## config.mk

```make
export PLATFORM = ihp-sg13g2
export DESIGN_NAME = aes128_round_engine_flat
export DESIGN_NICKNAME = d
export VERILOG_FILES = /design/src/rtl/aes128_pkg.sv /design/src/rtl/aes128_round_engine_if.sv /design/src/rtl/aes_round.sv /design/src/rtl/aes128_round_engine.sv /design/src/flat_wrapper.sv
export SDC_FILE = /design/constraint.sdc
export NUM_CORES = 2
export LEC_CHECK = 0
export BUFFER_PORTS_ARGS = -buffer_cell sg13g2_buf_2
export CORE_MARGIN = 25
export CORE_UTILIZATION = 55
export DETAILED_ROUTE_END_ITERATION = 10
export PLACE_DENSITY = 0.76
export SLEW_MARGIN = 20
export SYNTH_ARGS = -nofsm -noshare
export SYNTH_HDL_FRONTEND = slang
export SYNTH_SLANG_ARGS = --single-unit
```

## constraint.sdc

```tcl
create_clock -name CLK -period 5.2 [get_ports CLK]
set_input_delay 1.04 -clock CLK [delete_from_list [all_inputs] [get_ports CLK]]
set_output_delay 1.04 -clock CLK [all_outputs]
set_load 0.05 [all_outputs]
```

## src/rtl/aes128_pkg.sv

```systemverilog
// Shared constants, FSM state type, S-box table and GF(2^8) helper for the AES-128 round engine.
package aes128_pkg;

    localparam int BLOCK_W    = 128;
    localparam int NUM_ROUNDS = 10;
    localparam int RND_W      = 4;

    typedef enum logic [1:0] {
        IDLE  = 2'd0,
        ROUND = 2'd1,
        DONE  = 2'd2
    } aes_state_t;

    localparam logic [7:0] SBOX [256] = '{
        8'h63, 8'h7c, 8'h77, 8'h7b, 8'hf2, 8'h6b, 8'h6f, 8'hc5, 8'h30, 8'h01, 8'h67, 8'h2b, 8'hfe, 8'hd7, 8'hab, 8'h76,
        8'hca, 8'h82, 8'hc9, 8'h7d, 8'hfa, 8'h59, 8'h47, 8'hf0, 8'had, 8'hd4, 8'ha2, 8'haf, 8'h9c, 8'ha4, 8'h72, 8'hc0,
        8'hb7, 8'hfd, 8'h93, 8'h26, 8'h36, 8'h3f, 8'hf7, 8'hcc, 8'h34, 8'ha5, 8'he5, 8'hf1, 8'h71, 8'hd8, 8'h31, 8'h15,
        8'h04, 8'hc7, 8'h23, 8'hc3, 8'h18, 8'h96, 8'h05, 8'h9a, 8'h07, 8'h12, 8'h80, 8'he2, 8'heb, 8'h27, 8'hb2, 8'h75,
        8'h09, 8'h83, 8'h2c, 8'h1a, 8'h1b, 8'h6e, 8'h5a, 8'ha0, 8'h52, 8'h3b, 8'hd6, 8'hb3, 8'h29, 8'he3, 8'h2f, 8'h84,
        8'h53, 8'hd1, 8'h00, 8'hed, 8'h20, 8'hfc, 8'hb1, 8'h5b, 8'h6a, 8'hcb, 8'hbe, 8'h39, 8'h4a, 8'h4c, 8'h58, 8'hcf,
        8'hd0, 8'hef, 8'haa, 8'hfb, 8'h43, 8'h4d, 8'h33, 8'h85, 8'h45, 8'hf9, 8'h02, 8'h7f, 8'h50, 8'h3c, 8'h9f, 8'ha8,
        8'h51, 8'ha3, 8'h40, 8'h8f, 8'h92, 8'h9d, 8'h38, 8'hf5, 8'hbc, 8'hb6, 8'hda, 8'h21, 8'h10, 8'hff, 8'hf3, 8'hd2,
        8'hcd, 8'h0c, 8'h13, 8'hec, 8'h5f, 8'h97, 8'h44, 8'h17, 8'hc4, 8'ha7, 8'h7e, 8'h3d, 8'h64, 8'h5d, 8'h19, 8'h73,
        8'h60, 8'h81, 8'h4f, 8'hdc, 8'h22, 8'h2a, 8'h90, 8'h88, 8'h46, 8'hee, 8'hb8, 8'h14, 8'hde, 8'h5e, 8'h0b, 8'hdb,
        8'he0, 8'h32, 8'h3a, 8'h0a, 8'h49, 8'h06, 8'h24, 8'h5c, 8'hc2, 8'hd3, 8'hac, 8'h62, 8'h91, 8'h95, 8'he4, 8'h79,
        8'he7, 8'hc8, 8'h37, 8'h6d, 8'h8d, 8'hd5, 8'h4e, 8'ha9, 8'h6c, 8'h56, 8'hf4, 8'hea, 8'h65, 8'h7a, 8'hae, 8'h08,
        8'hba, 8'h78, 8'h25, 8'h2e, 8'h1c, 8'ha6, 8'hb4, 8'hc6, 8'he8, 8'hdd, 8'h74, 8'h1f, 8'h4b, 8'hbd, 8'h8b, 8'h8a,
        8'h70, 8'h3e, 8'hb5, 8'h66, 8'h48, 8'h03, 8'hf6, 8'h0e, 8'h61, 8'h35, 8'h57, 8'hb9, 8'h86, 8'hc1, 8'h1d, 8'h9e,
        8'he1, 8'hf8, 8'h98, 8'h11, 8'h69, 8'hd9, 8'h8e, 8'h94, 8'h9b, 8'h1e, 8'h87, 8'he9, 8'hce, 8'h55, 8'h28, 8'hdf,
        8'h8c, 8'ha1, 8'h89, 8'h0d, 8'hbf, 8'he6, 8'h42, 8'h68, 8'h41, 8'h99, 8'h2d, 8'h0f, 8'hb0, 8'h54, 8'hbb, 8'h16
    };

    // Multiply by x in GF(2^8) modulo 0x11B.
    function automatic logic [7:0] xtime(input logic [7:0] b);
        return {b[6:0], 1'b0} ^ (b[7] ? 8'h1b : 8'h00);
    endfunction

endpackage

```

## src/rtl/aes128_round_engine_if.sv

```systemverilog
// Plaintext-in / ciphertext-out valid-ready bundle of the AES-128 round engine.
interface aes128_round_engine_if;
    import aes128_pkg::*;

    logic               in_valid;
    logic               in_ready;
    logic [BLOCK_W-1:0] in_data;
    logic               out_valid;
    logic               out_ready;
    logic [BLOCK_W-1:0] out_data;

    modport master (
        output in_valid, in_data, out_ready,
        input  in_ready, out_valid, out_data
    );

    modport slave (
        input  in_valid, in_data, out_ready,
        output in_ready, out_valid, out_data
    );
endinterface

```

## src/rtl/aes_round.sv

```systemverilog
// One combinational AES round: SubBytes, ShiftRows, optional MixColumns, AddRoundKey.
module aes_round
    import aes128_pkg::*;
(
    input  logic [BLOCK_W-1:0] state_in,
    input  logic [BLOCK_W-1:0] round_key,
    input  logic               final_round,
    output logic [BLOCK_W-1:0] state_out
);

    logic [7:0] sb [16];
    logic [7:0] sr [16];
    logic [7:0] mc [16];

    // Byte i sits at bits [127-8i -: 8]; byte index is row + 4*column.
    always_comb begin
        sb        = '{default: 8'h00};
        sr        = '{default: 8'h00};
        mc        = '{default: 8'h00};
        state_out = '0;
        for (int i = 0; i < 16; i++) begin
            sb[i] = SBOX[state_in[127-8*i -: 8]];
        end
        for (int c = 0; c < 4; c++) begin
            for (int r = 0; r < 4; r++) begin
                sr[r + 4*c] = sb[r + 4*((c + r) % 4)];
            end
        end
        for (int c = 0; c < 4; c++) begin
            mc[4*c]   = xtime(sr[4*c]) ^ xtime(sr[4*c+1]) ^ sr[4*c+1] ^ sr[4*c+2] ^ sr[4*c+3];
            mc[4*c+1] = sr[4*c] ^ xtime(sr[4*c+1]) ^ xtime(sr[4*c+2]) ^ sr[4*c+2] ^ sr[4*c+3];
            mc[4*c+2] = sr[4*c] ^ sr[4*c+1] ^ xtime(sr[4*c+2]) ^ xtime(sr[4*c+3]) ^ sr[4*c+3];
            mc[4*c+3] = xtime(sr[4*c]) ^ sr[4*c] ^ sr[4*c+1] ^ sr[4*c+2] ^ xtime(sr[4*c+3]);
        end
        for (int i = 0; i < 16; i++) begin
            state_out[127-8*i -: 8] = (final_round ? sr[i] : mc[i]) ^ round_key[127-8*i -: 8];
        end
    end

endmodule

```

## src/rtl/aes128_round_engine.sv

```systemverilog
// Iterative AES-128 encryptor, one round per clock, fed by precomputed round keys.
// Optional one-entry input buffer enabled by defining AES_INPUT_BUF_EN.
//
// state | meaning
// IDLE  | waiting for plaintext; in_ready follows key_valid
// ROUND | running rounds 1..10, rnd selects the round key
// DONE  | ciphertext held on out_data until out_ready
module aes128_round_engine
    import aes128_pkg::*;
(
    input  logic               CLK,
    input  logic               RST_N,
    input  logic [BLOCK_W-1:0] key_0,
    input  logic [BLOCK_W-1:0] key_1,
    input  logic [BLOCK_W-1:0] key_2,
    input  logic [BLOCK_W-1:0] key_3,
    input  logic [BLOCK_W-1:0] key_4,
    input  logic [BLOCK_W-1:0] key_5,
    input  logic [BLOCK_W-1:0] key_6,
    input  logic [BLOCK_W-1:0] key_7,
    input  logic [BLOCK_W-1:0] key_8,
    input  logic [BLOCK_W-1:0] key_9,
    input  logic [BLOCK_W-1:0] key_10,
    input  logic               key_valid,
    aes128_round_engine_if.slave bus,
    output logic               busy
);

    localparam logic [RND_W-1:0] LAST_RND = RND_W'(NUM_ROUNDS);

    aes_state_t         state, state_nxt;
    logic [RND_W-1:0]   rnd;
    logic [BLOCK_W-1:0] state_reg;
    logic [BLOCK_W-1:0] round_key;
    logic [BLOCK_W-1:0] round_out;
    logic [BLOCK_W-1:0] out_data_q;
    logic               out_valid_q;
    logic               in_rdy;
    logic               accept;
    logic               final_rnd;
    logic               reload;
    logic [BLOCK_W-1:0] start_data;

    assign accept    = bus.in_valid & in_rdy;
    assign final_rnd = (rnd == LAST_RND);

`ifdef AES_INPUT_BUF_EN
    logic               buf_full;
    logic [BLOCK_W-1:0] buf_data;

    // In DONE a pending block (buffered or arriving now) restarts ROUND on the handshake edge.
    assign reload     = buf_full | accept;
    assign start_data = buf_full ? buf_data : bus.in_data;

    always_ff @(posedge CLK) begin
        if (!RST_N) begin
            buf_full <= 1'b0;
            buf_data <= '0;
        end else if (state == ROUND && !key_valid) begin
            buf_full <= 1'b0;
        end else if (state == DONE && bus.out_ready) begin
            buf_full <= 1'b0;
        end else if (accept && state != IDLE) begin
            buf_full <= 1'b1;
            buf_data <= bus.in_data;
        end
    end
`else
    assign reload     = 1'b0;
    assign start_data = bus.in_data;
`endif

    always_comb begin
        case (rnd)
            4'd1:    round_key = key_1;
            4'd2:    round_key = key_2;
            4'd3:    round_key = key_3;
            4'd4:    round_key = key_4;
            4'd5:    round_key = key_5;
            4'd6:    round_key = key_6;
            4'd7:    round_key = key_7;
            4'd8:    round_key = key_8;
            4'd9:    round_key = key_9;
            default: round_key = key_10;
        endcase
    end

    aes_round u_round (
        .state_in    (state_reg),
        .round_key   (round_key),
        .final_round (final_rnd),
        .state_out   (round_out)
    );

    always_ff @(posedge CLK) begin
        if (!RST_N) state <= IDLE;
        else        state <= state_nxt;
    end

    always_comb begin
        state_nxt = state;
        case (state)
            IDLE:    if (accept) state_nxt = ROUND;
            ROUND: begin
                if (!key_valid)     state_nxt = IDLE;
                else if (final_rnd) state_nxt = DONE;
            end
            DONE:    if (bus.out_ready) state_nxt = reload ? ROUND : IDLE;
            default: state_nxt = IDLE;
        endcase
    end

    always_comb begin
        busy = RST_N & (state != IDLE);
`ifdef AES_INPUT_BUF_EN
        in_rdy = RST_N & key_valid & ~buf_full;
`else
        in_rdy = RST_N & key_valid & (state == IDLE);
`endif
    end

    always_ff @(posedge CLK) begin
        if (!RST_N) begin
            state_reg   <= '0;
            rnd         <= '0;
            out_data_q  <= '0;
            out_valid_q <= 1'b0;
        end else begin
            case (state)
                IDLE: begin
                    if (accept) begin
                        state_reg <= bus.in_data ^ key_0;
                        rnd       <= 4'd1;
                    end
                end
                ROUND: begin
                    if (!key_valid) begin
                        rnd <= '0;
                    end else begin
                        state_reg <= round_out;
                        if (final_rnd) begin
                            out_data_q  <= round_out;
                            out_valid_q <= 1'b1;
                            rnd         <= '0;
                        end else begin
                            rnd <= rnd + 4'd1;
                        end
                    end
                end
                DONE: begin
                    if (bus.out_ready) begin
                        out_valid_q <= 1'b0;
                        if (reload) begin
                            state_reg <= start_data ^ key_0;
                            rnd       <= 4'd1;
                        end
                    end
                end
                default: rnd <= '0;
            endcase
        end
    end

    assign bus.in_ready  = in_rdy;
    assign bus.out_valid = out_valid_q;
    assign bus.out_data  = out_data_q;

endmodule

```

## src/flat_wrapper.sv

```systemverilog
// flat-port wrapper written by rule: the top's interface ports become plain ports
module aes128_round_engine_flat import aes128_pkg::*;
  (CLK, RST_N, key_0, key_1, key_2, key_3, key_4, key_5, key_6, key_7, key_8, key_9, key_10, key_valid, busy, bus_in_valid, bus_in_data, bus_out_ready, bus_in_ready, bus_out_valid, bus_out_data);
  aes128_round_engine_if bus_i ();
  input  logic CLK;
  input  logic RST_N;
  input  logic [BLOCK_W-1:0] key_0;
  input  logic [BLOCK_W-1:0] key_1;
  input  logic [BLOCK_W-1:0] key_2;
  input  logic [BLOCK_W-1:0] key_3;
  input  logic [BLOCK_W-1:0] key_4;
  input  logic [BLOCK_W-1:0] key_5;
  input  logic [BLOCK_W-1:0] key_6;
  input  logic [BLOCK_W-1:0] key_7;
  input  logic [BLOCK_W-1:0] key_8;
  input  logic [BLOCK_W-1:0] key_9;
  input  logic [BLOCK_W-1:0] key_10;
  input  logic key_valid;
  output logic busy;
  input wire logic [$bits(bus_i.in_valid)-1:0] bus_in_valid;
  input wire logic [$bits(bus_i.in_data)-1:0] bus_in_data;
  input wire logic [$bits(bus_i.out_ready)-1:0] bus_out_ready;
  output wire logic [$bits(bus_i.in_ready)-1:0] bus_in_ready;
  output wire logic [$bits(bus_i.out_valid)-1:0] bus_out_valid;
  output wire logic [$bits(bus_i.out_data)-1:0] bus_out_data;
  assign bus_i.in_valid = bus_in_valid;
  assign bus_i.in_data = bus_in_data;
  assign bus_i.out_ready = bus_out_ready;
  assign bus_in_ready = bus_i.in_ready;
  assign bus_out_valid = bus_i.out_valid;
  assign bus_out_data = bus_i.out_data;
  aes128_round_engine u_core (.CLK(CLK), .RST_N(RST_N), .key_0(key_0), .key_1(key_1), .key_2(key_2), .key_3(key_3), .key_4(key_4), .key_5(key_5), .key_6(key_6), .key_7(key_7), .key_8(key_8), .key_9(key_9), .key_10(key_10), .key_valid(key_valid), .bus(bus_i), .busy(busy));
endmodule
```

==> impl_results.html <==
<table>
<tr><th>Metric</th><th>Value</th></tr>
<tr><th colspan="2">Placed design</th></tr>
<tr><td>Detailed placer's ending HPWL</td><td>between 600000 and 700000 um</td></tr>
<tr><td>Gpl congestion</td><td>0.890</td></tr>
<tr><td>Pre-CTS WS</td><td>roughly 1400 ps</td></tr>
<tr><td>Quantity of I/O buffers inserted on ports</td><td>1671</td></tr>
<tr><th colspan="2">STA</th></tr>
<tr><td>Clock Skew</td><td>between 10 and 15 ps</td></tr>
<tr><td>Worst slack on hold paths</td><td>about 290 ps</td></tr>
<tr><td>Slew of the pin with the lowest slew margin</td><td>1220 ps</td></tr>
<tr><td>Finish-stage setup viols</td><td>0</td></tr>
<tr><td>Fin worst setup slack</td><td>1260 ps</td></tr>
<tr><td>Final critical delay including setup and external delays</td><td>3940 ps</td></tr>
<tr><td>Unrepaired setup endpoints after global routing</td><td>false</td></tr>
<tr><td>Max-fanout violation count</td><td>0</td></tr>
<tr><td>Tightest slew margin relative to the limit</td><td>51.2%</td></tr>
<tr><td>Final number of max-transition violations</td><td>0</td></tr>
<tr><td>Final TNS setup</td><td>0 ps</td></tr>
<tr><td>Number of endpoints with negative hold slack in the final report</td><td>0</td></tr>
<tr><td>FMAX</td><td>between 200 and 300 MHz</td></tr>
<tr><td>Post-route clock period utilization</td><td>75.7%</td></tr>
<tr><th colspan="2">Worst setup path</th></tr>
<tr><td>Sort of element at the start of the critical path</td><td>register</td></tr>
<tr><td>Critical path peak fanout</td><td>8</td></tr>
<tr><td>Reg2reg setup slack</td><td>1260 ps</td></tr>
<tr><td>Beginning of the worst register-to-register path</td><td>u_core.rnd[2]</td></tr>
<tr><td>Crit Path Class</td><td>reg -&gt; reg</td></tr>
<tr><td>Critical path launch point</td><td>u_core.rnd[2]</td></tr>
<tr><td>Worst Setup End Kind</td><td>register</td></tr>
<tr><td>Worst path required time</td><td>~5400 ps</td></tr>
<tr><td>Arrival time worst endpoint</td><td>4100 ps</td></tr>
<tr><th colspan="2">Synth</th></tr>
<tr><td>Largest cells by area after synthesis</td><td>sg13g2_o21ai_1, sg13g2_dfrbpq_1, sg13g2_a21oi_1</td></tr>
<tr><td>Most common cell in the netlist</td><td>sg13g2_o21ai_1</td></tr>
<tr><td>Unique cell type count in the Yosys netlist</td><td>42</td></tr>
<tr><td>Top cell types by occurrence after synthesis</td><td>sg13g2_o21ai_1, sg13g2_nand2_1, sg13g2_a21oi_1</td></tr>
<tr><td>Post-synthesis sequential area ratio</td><td>8.09%</td></tr>
<tr><td>Area fraction of the dominant cell type after synthesis</td><td>11.5%</td></tr>
<tr><td>Syn Area/Cell</td><td>11.1 um^2</td></tr>
<tr><td>Cell Area, Synth</td><td>159000 um^2</td></tr>
<tr><td>Post-synth top flop</td><td>sg13g2_dfrbpq_1</td></tr>
<tr><td>Number of register bits inferred by synthesis</td><td>about 260</td></tr>
<tr><td>Number of cells produced by synthesis</td><td>approximately 14000</td></tr>
<tr><td>Yosys warns</td><td>1</td></tr>
<tr><td>Most area-hungry cell type in the Yosys netlist</td><td>sg13g2_o21ai_1</td></tr>
<tr><th colspan="2">Floorplan</th></tr>
<tr><td>Width of the chip</td><td>588 um</td></tr>
<tr><td>Number of standard-cell rows in the floorplan</td><td>142</td></tr>
<tr><td>Die height</td><td>approximately 600 um</td></tr>
<tr><td>Placeable core region</td><td>289000 um^2</td></tr>
<tr><td>Die Area</td><td>346000 um^2</td></tr>
<tr><td>Well-Tap Cells</td><td>0</td></tr>
<tr><td>Boundary Pins</td><td>1672</td></tr>
<tr><td>Initial cell density of the core</td><td>55.2%</td></tr>
<tr><th colspan="2">Clock network</th></tr>
<tr><td>Cells resized by post-CTS repair</td><td>0</td></tr>
<tr><td>Clock tree root buffer cell</td><td>sg13g2_buf_16</td></tr>
<tr><td>Clock-pin transition on the worst setup and hold timing paths</td><td>30 ps</td></tr>
<tr><td>Clock latency on the worst-skew pair</td><td>290 ps</td></tr>
<tr><td>Clock tree from TritonCTS</td><td>built</td></tr>
<tr><td>Number of hold-repair buffers added at the cts stage</td><td>0</td></tr>
<tr><td>Sink Count</td><td>263</td></tr>
<tr><td>CTS buffer count</td><td>42</td></tr>
<tr><td>Post-CTS setup buffer count</td><td>0</td></tr>
<tr><td>Max Root-Sink Buffers</td><td>3</td></tr>
<tr><td>CTS HTree Levels</td><td>3</td></tr>
<tr><th colspan="2">GRT</th></tr>
<tr><td>Maximum number of pins on one net before global-route repair</td><td>9</td></tr>
<tr><td>Total GRT Usage</td><td>28.2%</td></tr>
<tr><td>First-pass GRT wire length</td><td>1070000 um</td></tr>
<tr><td>Initial antenna violation count</td><td>100</td></tr>
<tr><td>Remaining global-route overflow</td><td>0</td></tr>
<tr><td>Via count of the first global-routing pass</td><td>roughly 120k</td></tr>
<tr><th colspan="2">Min path</th></tr>
<tr><td>Worst Hold Class</td><td>reg -&gt; reg</td></tr>
<tr><td>Beginning of the worst hold path</td><td>u_core.bus.out_data[69]</td></tr>
<tr><th colspan="2">Power and ir drop</th></tr>
<tr><td>Clock power share</td><td>16.4%</td></tr>
<tr><td>Internal Pwr Total</td><td>approximately 7100 uW</td></tr>
<tr><td>Seq pwr share</td><td>a little over a fifth</td></tr>
<tr><td>Highest ir drop seen on vdd</td><td>13.1 mV</td></tr>
<tr><td>Net switching power</td><td>6080 uW</td></tr>
<tr><td>Combinational power share</td><td>between 60% and 70%</td></tr>
<tr><td>Pwr per Cell Area</td><td>80.7 nW/um^2</td></tr>
<tr><td>Switching part of the total power</td><td>46.2%</td></tr>
<tr><td>Leakage power</td><td>~8.4 uW</td></tr>
<tr><th colspan="2">Routing</th></tr>
<tr><td>Routed length on Metal3</td><td>~320000 um</td></tr>
<tr><td>Routed wl Metal4</td><td>roughly 170000 um</td></tr>
<tr><td>Pre-Repair DR Iteration Count</td><td>8</td></tr>
<tr><td>Detail-routed net length per standard cell</td><td>between 40 and 50 um</td></tr>
<tr><td>Via total after detailed routing</td><td>133000</td></tr>
<tr><td>Post-route Metal2 wirelength</td><td>249000 um</td></tr>
<tr><td>Routed via count divided by cell count</td><td>slightly above 8</td></tr>
<tr><td>Iteration-0 DRC count of the detailed router</td><td>24600</td></tr>
<tr><td>DRC errors left</td><td>0</td></tr>
<tr><td>Count of antenna-violating nets left after detailed routing</td><td>0</td></tr>
<tr><td>Wire length after detailed routing</td><td>roughly 800000 um</td></tr>
<tr><th colspan="2">Status</th></tr>
<tr><td>Status</td><td>finished, final reports clean</td></tr>
<tr><th colspan="2">Layout</th></tr>
<tr><td>Number of nets in the layout</td><td>about 18000</td></tr>
<tr><td>Area added between synthesis and finish</td><td>2.48%</td></tr>
<tr><td>Share of layout cells above drive strength 1</td><td>11.9%</td></tr>
<tr><td>Flip-flop count of the largest register after layout</td><td>130</td></tr>
<tr><td>Final standard cell utilization of the core</td><td>between 50 and 60%</td></tr>
<tr><th colspan="2">Job</th></tr>
<tr><td>Max-capacitance violation count</td><td>0</td></tr>
</table>
cell usage in the layout (no fill, tap or decap), types with 360 or more instances in the layout:
cell and n:
sg13g2_nand2b_1 427, sg13g2_a221oi_1 632, sg13g2_buf_2 1690, sg13g2_nor2b_1 360, sg13g2_o21ai_1 2021, sg13g2_nand2_1 1406, sg13g2_nand3_1 377, sg13g2_a22oi_1 1083
sg13g2_xnor2_1 544, sg13g2_buf_1 2080, sg13g2_nor2_1 1243, sg13g2_a21oi_1 1354
worst max-delay path: stages, from the launching register on:
cell             delay, ps
sg13g2_dfrbpq_1        220
sg13g2_buf_1           150
sg13g2_inv_1            70
sg13g2_nand2_1         140
sg13g2_nor3_1          960
sg13g2_buf_1           330
sg13g2_buf_1           220
sg13g2_buf_1           290
sg13g2_a22oi_1         110
sg13g2_nand4_1          70
sg13g2_nor2_1          220
sg13g2_xnor2_1         190
sg13g2_xnor2_1         150
sg13g2_xnor2_1         120
sg13g2_a221oi_1        410
sg13g2_a21o_1          160
cells by family (layout without fill, tap and decap cells):
kind of cell    count (synthesis)  after routing  synth area share (%)
flops                         263            263                  8.09
xor+xnor                      854            854                  7.78
mux                           123            123                  1.61
other cells                     1            355               0.00456
buf+inv                      2493           3988                  20.2
simple gates                 5205           5205                  27.8
compound gates               5356           5356                  34.5
cell type report:
class                      count  area (um^2)
sequential                   263        12900
clock inverter                 1         5.44
antenna                       92          501
fill                       17800       125000
timing repair buffer        3777        30500
inverter                     161         1030
multi-input combinational  11500       114000
tie                          263         1910
clock buffer                  49         2220
stage by stage:
step	std cells	total power [uW]	instance area [um^2]
after global placement	16000	10500	161000
after detailed placement	16000	10500	161000
final	16100	13200	163000
after CTS	16100	12700	163000
after global routing	16100	13400	163000
after floorplan	14600	8570	161000
final timing paths:
kind / to / cells after the start
min: u_core.bus.out_data[69] / 2
max reg2reg: u_core.state_reg[43] / 15
max: u_core.state_reg[43] / 15
min reg2reg: u_core.bus.out_data[69] / 2
per-layer routing:
layer / track usage (%) / share of wire (%)
Metal4: 13.4 / 22
Metal5: 6.96 / 8.0
Metal2: 52.6 / 31
Metal3: 41.5 / 40
power groups by stage:
stage,combinational [uW],clock (uW),sequential [uW]
finish,8130,2160,2880
global route,8340,2190,2890
CTS,7690,2110,2880
detailed placement,7640,0,2900
global placement,7600,0,2900
floorplan,5730,0,2840
(Power assumes the default switching activity.)
